==> src/rtl/timer_irq_source.sv <==
// timer_irq_source: memory-mapped interval timer that raises a sticky overflow interrupt
// Ports: clk, reset (synchronous, active-low); Address/MemRead/MemWrite/WriteData from the
// data-memory bus; ReadData combinational load data; IRQ = ST & IE; Hit = Address in window.
module timer_irq_source #(
  parameter logic [31:0] ADDR_BASE = 32'h4000_0000,
  parameter int PRESCALE_W = 8
) (
  input  logic        clk,
  input  logic        reset,
  input  logic [31:0] Address,
  input  logic        MemRead,
  input  logic        MemWrite,
  input  logic [31:0] WriteData,
  output logic [31:0] ReadData,
  output logic        IRQ,
  output logic        Hit
);
  logic [31:0] th, tl, ovf, off;
  logic [PRESCALE_W-1:0] pre, pc;
  logic en, ie, st, tick, wrap, wr, wr_th, wr_tl, wr_tcon, wr_pre;
  always_comb begin
    // addresses below the base wrap to huge offsets and miss the window
    off = Address - ADDR_BASE;
    Hit = off < 32'h14;
    wr = MemWrite && Hit;
    wr_th = wr && off[4:2] == 3'd0;
    wr_tl = wr && off[4:2] == 3'd1;
    wr_tcon = wr && off[4:2] == 3'd2;
    wr_pre = wr && off[4:2] == 3'd3;
    tick = en && pc == pre;
    // a CPU store to TL overrides the tick, so it also suppresses the overflow
    wrap = tick && tl == '1 && !wr_tl;
    ReadData = !(MemRead && Hit) ? '0 :
               off[4:2] == 3'd0 ? th :
               off[4:2] == 3'd1 ? tl :
               off[4:2] == 3'd2 ? {29'b0, st, ie, en} :
               off[4:2] == 3'd3 ? 32'(pre) : ovf;
  end
  assign IRQ = st & ie;
  always_ff @(posedge clk)
    if (!reset) begin
      th <= '0;
      tl <= '0;
      ovf <= '0;
      pre <= '0;
      pc <= '0;
      en <= 1'b0;
      ie <= 1'b0;
      st <= 1'b0;
    end else begin
      pc <= (wr_tl || wr_pre || tick) ? '0 : pc + PRESCALE_W'(en);
      tl <= wr_tl ? WriteData : !tick ? tl : tl == '1 ? th : tl + 32'd1;
      ovf <= ovf + 32'(wrap);
      // an overflow on the same edge as the acknowledge must not be lost
      st <= wrap ? 1'b1 : (wr_tcon && WriteData[2]) ? 1'b0 : st;
      if (wr_th) th <= WriteData;
      if (wr_pre) pre <= WriteData[PRESCALE_W-1:0];
      if (wr_tcon) begin
        en <= WriteData[0];
        ie <= WriteData[1];
      end
    end
endmodule

==> config.mk <==
export PLATFORM = ihp-sg13g2
export DESIGN_NAME = timer_irq_source
export DESIGN_NICKNAME = d
export VERILOG_FILES = /design/src/rtl/timer_irq_source.sv
export SDC_FILE = /design/constraint.sdc
export NUM_CORES = 1
export LEC_CHECK = 0
export BUFFER_PORTS_ARGS = -buffer_cell sg13g2_buf_2
export CAP_MARGIN = 20
export CORE_ASPECT_RATIO = 2
export CORE_UTILIZATION = 54
export CTS_CLUSTER_DIAMETER = 150
export CTS_CLUSTER_SIZE = 5
export DETAILED_ROUTE_END_ITERATION = 10
export GPL_TIMING_DRIVEN = 0
export PLACE_DENSITY = 0.89
export SLEW_MARGIN = 20
export SYNTH_ARGS = -nofsm -noshare
export SYNTH_HDL_FRONTEND = slang
export SYNTH_SLANG_ARGS = --single-unit
==> constraint.sdc <==
create_clock -name clk -period 1.63 [get_ports clk]
set_input_delay 0.2445 -clock clk [delete_from_list [all_inputs] [get_ports clk]]
set_output_delay 0.2445 -clock clk [all_outputs]
set_load 0.01 [all_outputs]
==> metrics, run 1 <==
Leakage=553 nW; dpl cell area=15,800 um2; sequential power share=0.457; Num CTS Buffers=49; startpoint types=flop; max-fanout violation count=1; Seq/Total Area, Yosys=0.409; GR Overflow Total=0; # IOs=102; initial drt markers=1,577; CTS max path bufs=3; total power=8.37 mW; Via density=7.54; Die W=148 um; Period minus WS final=1.92 ns; switching share of power=0.180; Syn-to-layout area delta=38.8%; hpwl dp=30,400 um; critical path arrival=2.16 ns; Max Slew Vio Count=0; Slew headroom=0.811; CP Class=reg -> reg; Logic pwr share=0.038; DRT Wirelength=50,900 um; RSZ-0062 raised after global routing=yes; DR vias=9,720; ANT cells=0; CTS tree=done; Synth Area per Inst=15.2 um2; 1st-pass router iterations=6; Fin. Hold Viols=0; gr usage total=0.149; worst clock skew=0.0156 ns; run status=finished with violations; CTS H-tree lvls=5; library cells used by synthesis=33; crit path capture type=flop; initial antenna violation count=0; Die ar.=38,600 um2; n_taps=0; critical-path maximum fanout=6; most numerous cell in the Yosys netlist=dfrbpq_1; Worst Slack Setup Final=-0.294 ns; leading area contributor after synthesis=dfrbpq_1; Synth top cells by count=dfrbpq_1 (115), nor2_1 (102), mux2_1 (89); core area=25,000 um2; gp weighted congestion=0.501; vias in the first global route=8,154; final routed DRC violation total=0; warnings from Yosys=1; initial core utilization=0.550; # hold bufs at CTS=0; I/O Buffers=96; Clock Sinks=115; NetSw=1.50 mW; number of synthesized register bits=115; failing checks=max-fanout violations, negative setup slack; Pwr Density=438 nW/um2; Clk pin slew, worst setup/hold paths=0.03 ns; Antenna Violating Nets Remaining=0; Rows=59; setup TNS=-9.30 ns; share of the synthesized area in the top cell type=0.409; cells after synthesis=904; share of cells above drive strength 1=0.254; mapped cell area=13,800 um2; Clk Latency, worst-skew pair=0.38 ns; pre-CTS setup slack=-0.827 ns; worst path required time=1.87 ns; Fmax=0.520 GHz; Tightest Hold Check Type=in -> reg; largest cells by area after synthesis=dfrbpq_1 (41%), mux2_1 (12%), nor2_1 (5.4%); first-pass GRT wire length=62,300 um; Worst-Margin Slew=0.473 ns; largest net degree at the start of global routing=17; nets=1,346; DIE HEIGHT=261 um; final setup vio count=109; fin crit share=1.18; Root Buffer Master=buf_8; internal power=6.86 mW; peak supply drop=0.0259 V; post-route cell area=19,100 um2; MaxCap Viol Count=0; Top FF cell, synth=dfrbpq_1; clock share of power=0.504; WL/cell=39.5 um
==> layer usage <==
| metal | vias to the layer above | GRT usage | routed length [um] |
|---|---|---|---|
| Metal5 | - | 0 | 345 |
| Metal2 | 4390 | 0.397 | 21300 |
| Metal1 | 3899 | - | - |
| Metal3 | 1345 | 0.166 | 16100 |
| Metal4 | 86 | 0.0661 | 13200 |
==> cells in the final DEF (no fill, tap or decap), types with 28 or more instances in the layout <==
| cell type | Yosys | layout |
|---|---|---|
| o21ai_1 | 41 | 41 |
| buf_2 | 19 | 127 |
| nand4_1 | 37 | 37 |
| buf_1 | 63 | 109 |
| mux2_1 | 89 | 89 |
| nor2_1 | 102 | 74 |
| and2_1 | 81 | 79 |
| nor2_2 | 0 | 28 |
| a21oi_1 | 38 | 35 |
| nand3_1 | 38 | 38 |
| tiehi | 1 | 115 |
| nand2_1 | 61 | 55 |
| a22oi_1 | 30 | 30 |
| dfrbpq_1 | 115 | 90 |
| buf_8 | 1 | 59 |
| inv_1 | 31 | 44 |
==> metrics by stage <==
stage	hold slack (ns)	instances	utilization
after floorplan	0.288	1018	-
after global placement	0.304	1114	0.618
after detailed placement	0.308	1160	0.631
after CTS	0.0285	1246	0.727
after global routing	0.0160	1289	0.763
final	0.0473	1289	0.763
==> registers in the layout, summed over array words and instances, names as in the netlist <==
register / count
ovf: 32
th: 32
tl: 32
pc: 8
pre: 8
en: 1
ie: 1
st: 1
==> power by group through the flow <==
| stage | Sequential (mW) | Combinational [mW] | Clock (mW) |
|---|---|---|---|
| after floorplan | 3.85 | 0.119 | 0 |
| after global placement | 3.85 | 0.223 | 0 |
| after detailed placement | 3.85 | 0.251 | 0 |
| after CTS | 3.83 | 0.269 | 4.13 |
| after global routing | 3.83 | 0.333 | 4.33 |
| final | 3.83 | 0.321 | 4.22 |
==> critical path: stages, from the launching register on <==
cell      delay, ns
dfrbpq_1       0.17
buf_4          0.10
nand4_1        0.20
nor4_2         0.21
and3_1         0.21
buf_8          0.10
buf_16         0.07
buf_1          0.11
buf_8          0.10
buf_16         0.07
buf_16         0.07
nand4_1        0.15
xor2_1         0.14
nor2_1         0.08
==> worst paths after layout <==
path	from	endpoint	slack, ns	cells after the start
max reg2reg	tl[15]$_SDFFE_PN0P_	ovf[7]$_SDFF_PN0_	-0.29	13
min	WriteData[12]	tl[12]$_SDFFE_PN0P_	0.05	3
max	tl[15]$_SDFFE_PN0P_	ovf[7]$_SDFF_PN0_	-0.29	13
min reg2reg	tl[6]$_SDFFE_PN0P_	tl[6]$_SDFFE_PN0P_	0.34	2
==> layout make-up <==
type	count	area, um2
Multi-Input combinational cell	671	7570
Fill cell	911	5940
Sequential cell	115	5680
Timing Repair Buffer	228	2450
Clock buffer	49	1500
Tie cell	115	835
Buffer	67	833
Inverter	31	169
Clock inverter	13	70.8
==> what timing repair did <==
action | in CTS | in global routing
pin swaps | 19 | 58
resized for setup | 138 | 88
endpoints found under the setup margin | 139 | 124
setup buffers | 41 | 54
hold endpoints to repair | 0 | 0
==> cells by family after synthesis <==
group | share of synthesized area
muxes | 0.119
DFF | 0.409
xor gates and xnor gates | 0.0316
other | 0.000527
AOI/OAI and AO/OA | 0.103
and+or+nand+nor | 0.274
buffers and inverters | 0.0629
Note: power is estimated with default switching activity, not from simulation.
==> run 2, diff against run 1 <==
- CORE_UTILIZATION: 54 -> 45
- PLACE_DENSITY: 0.89 -> 0.75
- clock period: 1.63 -> 2.3 ns (I/O delays scaled with it)
==> run 2 against run 1 <==
The flow finishes with violations (max-fanout violations). Sequential share of layout area up 2.5 points. Wire length down 25%. Die area up 16%. Power down 30%. Register-to-register slack better by 0.45 ns. Critical path type is now in -> reg.
==> metrics, run 2 (synthesis results as in run 1) <==
WL/cell=31.3 um (-21%); first-pass GRT wire length=56,300 um (-9.6%); RSZ-0062 raised after global routing=no; 1st-pass router iterations=4 (-2); vias in the first global route=7,449 (-8.6%); nets=1,285 (-4.5%); Max Slew Vio Count=0 (unchanged); largest net degree at the start of global routing=17 (unchanged); # IOs=102 (unchanged); crit path capture type=flop; Clk pin slew, worst setup/hold paths=0.02 ns (about the same); GR Overflow Total=0 (unchanged); gp weighted congestion=0.495 (-1.0%); Fmax=0.458 GHz; initial antenna violation count=0 (unchanged); CTS max path bufs=3 (unchanged); hpwl dp=30,600 um (+0.60%); ANT cells=0 (unchanged); dpl cell area=15,800 um2 (about the same); internal power=4.85 mW (-29%); switching share of power=0.170 (-0.00993); CP Class=in -> reg; CTS tree=done; clock share of power=0.504 (about the same); Fin. Hold Viols=0 (unchanged); share of cells above drive strength 1=0.152 (-0.102); Layout fillers=1,692 (+86%); # hold bufs at CTS=0 (unchanged); Die W=159 um (+7.3%); DRT Wirelength=38,400 um (-25%); fin crit share=0.949; Via density=6.45 (-14%); startpoint types=input port; critical path arrival=2.42 ns (+0.26 ns); Root Buffer Master=buf_8; most common cell after layout, fill and taps aside=buf_2; Rows=65 (+10%); worst path required time=2.54 ns (+0.67 ns); Clk Latency, worst-skew pair=0.37 ns (about the same); Sequential Area=5630 um2 (-0.80%); I/O Buffers=96 (unchanged); DR WL Metal3=13,200 um (-18%); biggest regs=ovf (32), th (32), tl (32); worst clock skew=0.00653 ns (-0.00907 ns); final routed DRC violation total=0 (unchanged); DIE HEIGHT=282 um (+8.3%); final setup vio count=0 (-100%); Clock Sinks=115 (unchanged); area taken by multi-input logic gates=7290 um2 (-3.7%); Leakage=892 nW (+61%); Logic pwr share=0.032 (-0.006); initial drt markers=781 (-50%); Metal2 Wirelength=19,900 um (-6.4%); DR vias=7,926 (-18%); Die ar.=44,800 um2 (+16%); Worst-Margin Slew=0.453 ns (-0.0199 ns); Pwr Density=334 nW/um2 (-24%); sequential power share=0.464 (+0.007); Period minus WS final=2.18 ns; Syn-to-layout area delta=26.9%; Num CTS Buffers=49 (unchanged); critical-path maximum fanout=8 (+2); NetSw=991 uW (-34%); Antenna Violating Nets Remaining=0 (unchanged); CTS H-tree lvls=5 (unchanged); peak supply drop=0.00786 V (-70%); n_taps=0 (unchanged); post-route cell area=17,500 um2 (-8.6%); MaxCap Viol Count=0 (unchanged); routed wl Metal4=5190 um (-61%); setup TNS=0 ns (+9.30 ns); reg2reg setup slack=0.16 ns (+0.45 ns); run status=finished with violations; core area=30,300 um2 (+21%); failing checks=max-fanout violations; Tightest Hold Check Type=in -> reg; most frequent cells in the layout=buf_2 (122), dfrbpq_1 (115), tiehi (115); max-fanout violation count=1 (unchanged); Slew headroom=0.819 (+0.00792); initial core utilization=0.454 (-0.0954); gr usage total=0.115 (-0.0342)
## run 2: timing repair
| action | CTS | global route |
|---|---|---|
| setup buffers | 3 | 4 |
| setup endpoints to repair | 37 | 35 |
| resized for setup | 6 | 9 |
| pin swaps | 3 | 1 |
## run 2: final cells by class
cell class	count	share of cell area
sequential	115	0.322
multi-input combinational	671	0.417
inverter	31	0.00966
tie	115	0.0478
clock buffer	49	0.0861
clock inverter	13	0.00405
timing repair buffer	149	0.0731
buffer	85	0.0398
## run 2: power groups by stage
| stage | registers, mW | logic, mW | clock network [mW] |
|---|---|---|---|
| 2_1_floorplan | 2.73 | 0.0841 | 0 |
| 3_3_place_gp | 2.73 | 0.161 | 0 |
| 3_5_place_dp | 2.73 | 0.180 | 0 |
| 4_1_cts | 2.71 | 0.180 | 2.94 |
| 5_1_grt | 2.71 | 0.205 | 3.05 |
| 6_report | 2.71 | 0.188 | 2.94 |
## run 2: metrics by stage
step	hold WS, ns	util	total power [mW]	instances	setup slack [ns]
2_1_floorplan	0.288	-	2.82	1018	0.510
3_3_place_gp	0.308	0.510	2.89	1114	-0.0806
3_5_place_dp	0.313	0.521	2.91	1160	-0.283
4_1_cts	0.123	0.574	5.83	1225	0.00172
5_1_grt	0.123	0.576	5.96	1228	0.00595
6_report	0.155	0.576	5.84	1228	0.118
## run 2: worst paths after layout
path | to | start | depth (start not counted)
setup reg to reg | ovf[24]$_SDFF_PN0_ | tl[1]$_SDFFE_PN0P_ | 15
setup / recovery | tl[6]$_SDFFE_PN0P_ | Address[4] | 13
hold reg to reg | tl[25]$_SDFFE_PN0P_ | th[25]$_SDFFE_PN0P_ | 2
hold / removal | tl[22]$_SDFFE_PN0P_ | WriteData[22] | 3
## run 2: per-layer routing
layer	up-vias	share of wire	GRT usage
Metal2	3609	0.52	0.322
Metal4	6	0.14	0.0305
Metal5	-	0.0012	0
Metal1	3785	-	-
Metal3	526	0.34	0.134
## run 2: critical path: stages
cell     delay, ns
buf_1         0.11
nor2_1        0.08
buf_2         0.11
buf_1         0.22
and3_1        0.19
and4_1        0.16
buf_2         0.10
buf_1         0.23
buf_1         0.22
buf_1         0.28
nor2_1        0.23
nand2_1       0.08
a21oi_1       0.07
==> run 3, diff against run 2 <==
- CORE_UTILIZATION: 45 -> 64
- PLACE_DENSITY: 0.75 -> 0.95
- clock period: 2.3 -> 2.72 ns (I/O delays scaled with it)
==> run 3 against run 2 <==
The flow still finishes with violations (max-fanout violations). Clock skew grew 0.0033 ns. Final cell count shrank 0.33%. Flip-flop and latch count is the same. Setup slack gained 0.055 ns. First-iteration DRC count grew 40%. Clock power shrank 16%. Worst hold slack gained 0.067 ns. Register-to-register slack is essentially flat. Via count grew 9.3%. Largest cell class unchanged. Largest power group unchanged. Highest routed layer unchanged.
==> metrics, run 3 (synthesis results as in run 1) <==
Worst-Margin Slew=0.509 ns (+0.0556 ns); run status=finished with violations; share of cells above drive strength 1=0.144 (-0.00849); Critical-path top delay cell=buf_1; initial drt markers=1,091 (+40%); internal power=4.10 mW (-15%); Worst Slack Setup Final=0.173 ns (+0.0550 ns); Util after Layout=0.826 (+0.249); Fin. Hold Viols=0 (unchanged); pre-CTS setup slack=0.0522 ns (+0.335 ns); 1st-pass router iterations=5 (+1); CTS H-tree lvls=5 (unchanged); vias in the first global route=7,892 (+5.9%); DRT Wirelength=40,800 um (+6.4%); Logic pwr share=0.033 (about the same); largest net degree at the start of global routing=17 (unchanged); DIE HEIGHT=242 um (-14%); biggest regs=ovf (32), th (32), tl (32); sequential power share=0.465 (about the same); fin crit share=0.936; setup TNS=0 ns (unchanged); Clk Latency, worst-skew pair=0.37 ns (about the same); Slew headroom=0.797 (-0.0222); Period minus WS final=2.55 ns; Die W=139 um (-13%); crit-path cells=buf_2 -> nand4_1 -> buf_2 -> nor3_1 -> buf_2 -> buf_1 -> and3_1 -> buf_8 -> buf_2 -> nand4_1 -> buf_2 -> buf_4 -> buf_1 -> nor3_1 -> mux2_1; crit path capture type=flop; final routed DRC violation total=0 (unchanged); Tightest Hold Check Type=in -> reg; NetSw=836 uW (-16%); core area=21,100 um2 (-30%); WL/cell=33.4 um (+6.8%); critical path arrival=2.80 ns (+0.38 ns); peak supply drop=0.00495 V (-37%); hpwl dp=29,600 um (-3.3%); first-pass GRT wire length=59,800 um (+6.2%); Die ar.=33,600 um2 (-25%); MaxCap Viol Count=0 (unchanged); initial core utilization=0.654 (+0.199); # IOs=102 (unchanged); critical-path maximum fanout=8 (unchanged); GR Overflow Total=0 (unchanged); Max Slew Vio Count=0 (unchanged); most common cell after layout, fill and taps aside=buf_2; clock share of power=0.502 (-0.002); worst clock skew=0.00982 ns (+0.00329 ns); ANT cells=0 (unchanged); critical path's most frequent cell=buf_2; DR vias=8,660 (+9.3%); final setup vio count=0 (unchanged); Via density=7.08 (+9.6%); Pwr Density=284 nW/um2 (-15%); Clk pin slew, worst setup/hold paths=0.03 ns (about the same); Root Buffer Master=buf_8; startpoint types=flop; Slowest Stage Delay on Critical Path=0.20 ns (-0.08 ns); worst path required time=2.97 ns (+0.43 ns); Antenna Violating Nets Remaining=0 (unchanged); RSZ-0062 raised after global routing=no; Syn-to-layout area delta=26.4%; initial antenna violation count=0 (unchanged); Clock Sinks=115 (unchanged); gp weighted congestion=0.565 (+14%); Num CTS Buffers=49 (unchanged); nets=1,281 (-0.31%); I/O Buffers=96 (unchanged); gr usage total=0.165 (+0.0499); Fmax=0.393 GHz; most frequent cells in the layout=buf_2 (117), dfrbpq_1 (115), tiehi (115); Rows=54 (-17%); failing checks=max-fanout violations; Leakage=369 nW (-59%); switching share of power=0.170 (-0.000271); CTS max path bufs=3 (unchanged); CP Class=reg -> reg; n_taps=0 (unchanged); max-fanout violation count=1 (unchanged); CTS tree=done
==> run 3: cell types whose count changed in the layout (fill, tap and decap cells not counted), sizes merged <==
cell | before | now
buf | 283 | 279
==> run 3: cell type report <==
type | count | area [um2]
multi-input combinational | 671 | 7270
sequential | 115 | 5630
fill | 715 | 3670
clock buffer | 49 | 1500
timing repair buffer | 144 | 1220
tie | 115 | 835
buffer | 86 | 697
inverter | 31 | 169
clock inverter | 13 | 70.8
==> run 3: per-stage QoR <==
stage	hold slack, ns	total power, mW	cells	cell area (um2)
global route	0.197	5.02	1224	17400
finish	0.221	4.93	1224	17400
global placement	0.303	2.44	1114	15500
floorplan	0.288	2.38	1018	14600
detailed placement	0.312	2.46	1160	15800
CTS	0.193	4.91	1222	17400
==> run 3: power groups by stage <==
stage	logic (mW)	registers [mW]	clock network, mW
5_1_grt	0.173	2.29	2.55
3_3_place_gp	0.132	2.31	0
3_5_place_dp	0.148	2.31	0
2_1_floorplan	0.0711	2.31	0
4_1_cts	0.151	2.29	2.46
6_report	0.163	2.29	2.48
==> run 3: worst paths after layout <==
path | from | to | slack [ns] | depth (start not counted)
worst max-delay path | tl[1]$_SDFFE_PN0P_ | ovf[24]$_SDFF_PN0_ | 0.17 | 15
worst min register to register | th[25]$_SDFFE_PN0P_ | tl[25]$_SDFFE_PN0P_ | 0.33 | 2
worst min-delay path | WriteData[12] | tl[12]$_SDFFE_PN0P_ | 0.22 | 3
worst max register to register | tl[1]$_SDFFE_PN0P_ | ovf[24]$_SDFF_PN0_ | 0.17 | 15
==> run 3: critical path, delay by kind of cell (launching register included) <==
kind / cells / cell delay (ns)
muxes: 1 / 0.19
and+or+nand+nor: 5 / 0.81
buffers and inverters: 9 / 1.26
DFF: 1 / 0.17
==> run 3: repair_timing <==
item / in CTS / in global routing
resized for setup: 0 / 2
hold endpoints to repair: 0 / 0
endpoints found under the setup margin: 0 / 12
hold buffers: 0 / 0
setup buffers: 0 / 2
==> run 3: metal layers <==
| metal | GRT usage | up-vias | wire length (um) |
|---|---|---|---|
| Metal4 | 0.0765 | 38 | 8720 |
| Metal3 | 0.183 | 947 | 13400 |
| Metal1 | - | 3779 | - |
| Metal2 | 0.446 | 3896 | 18500 |
| Metal5 | 0 | - | 195 |
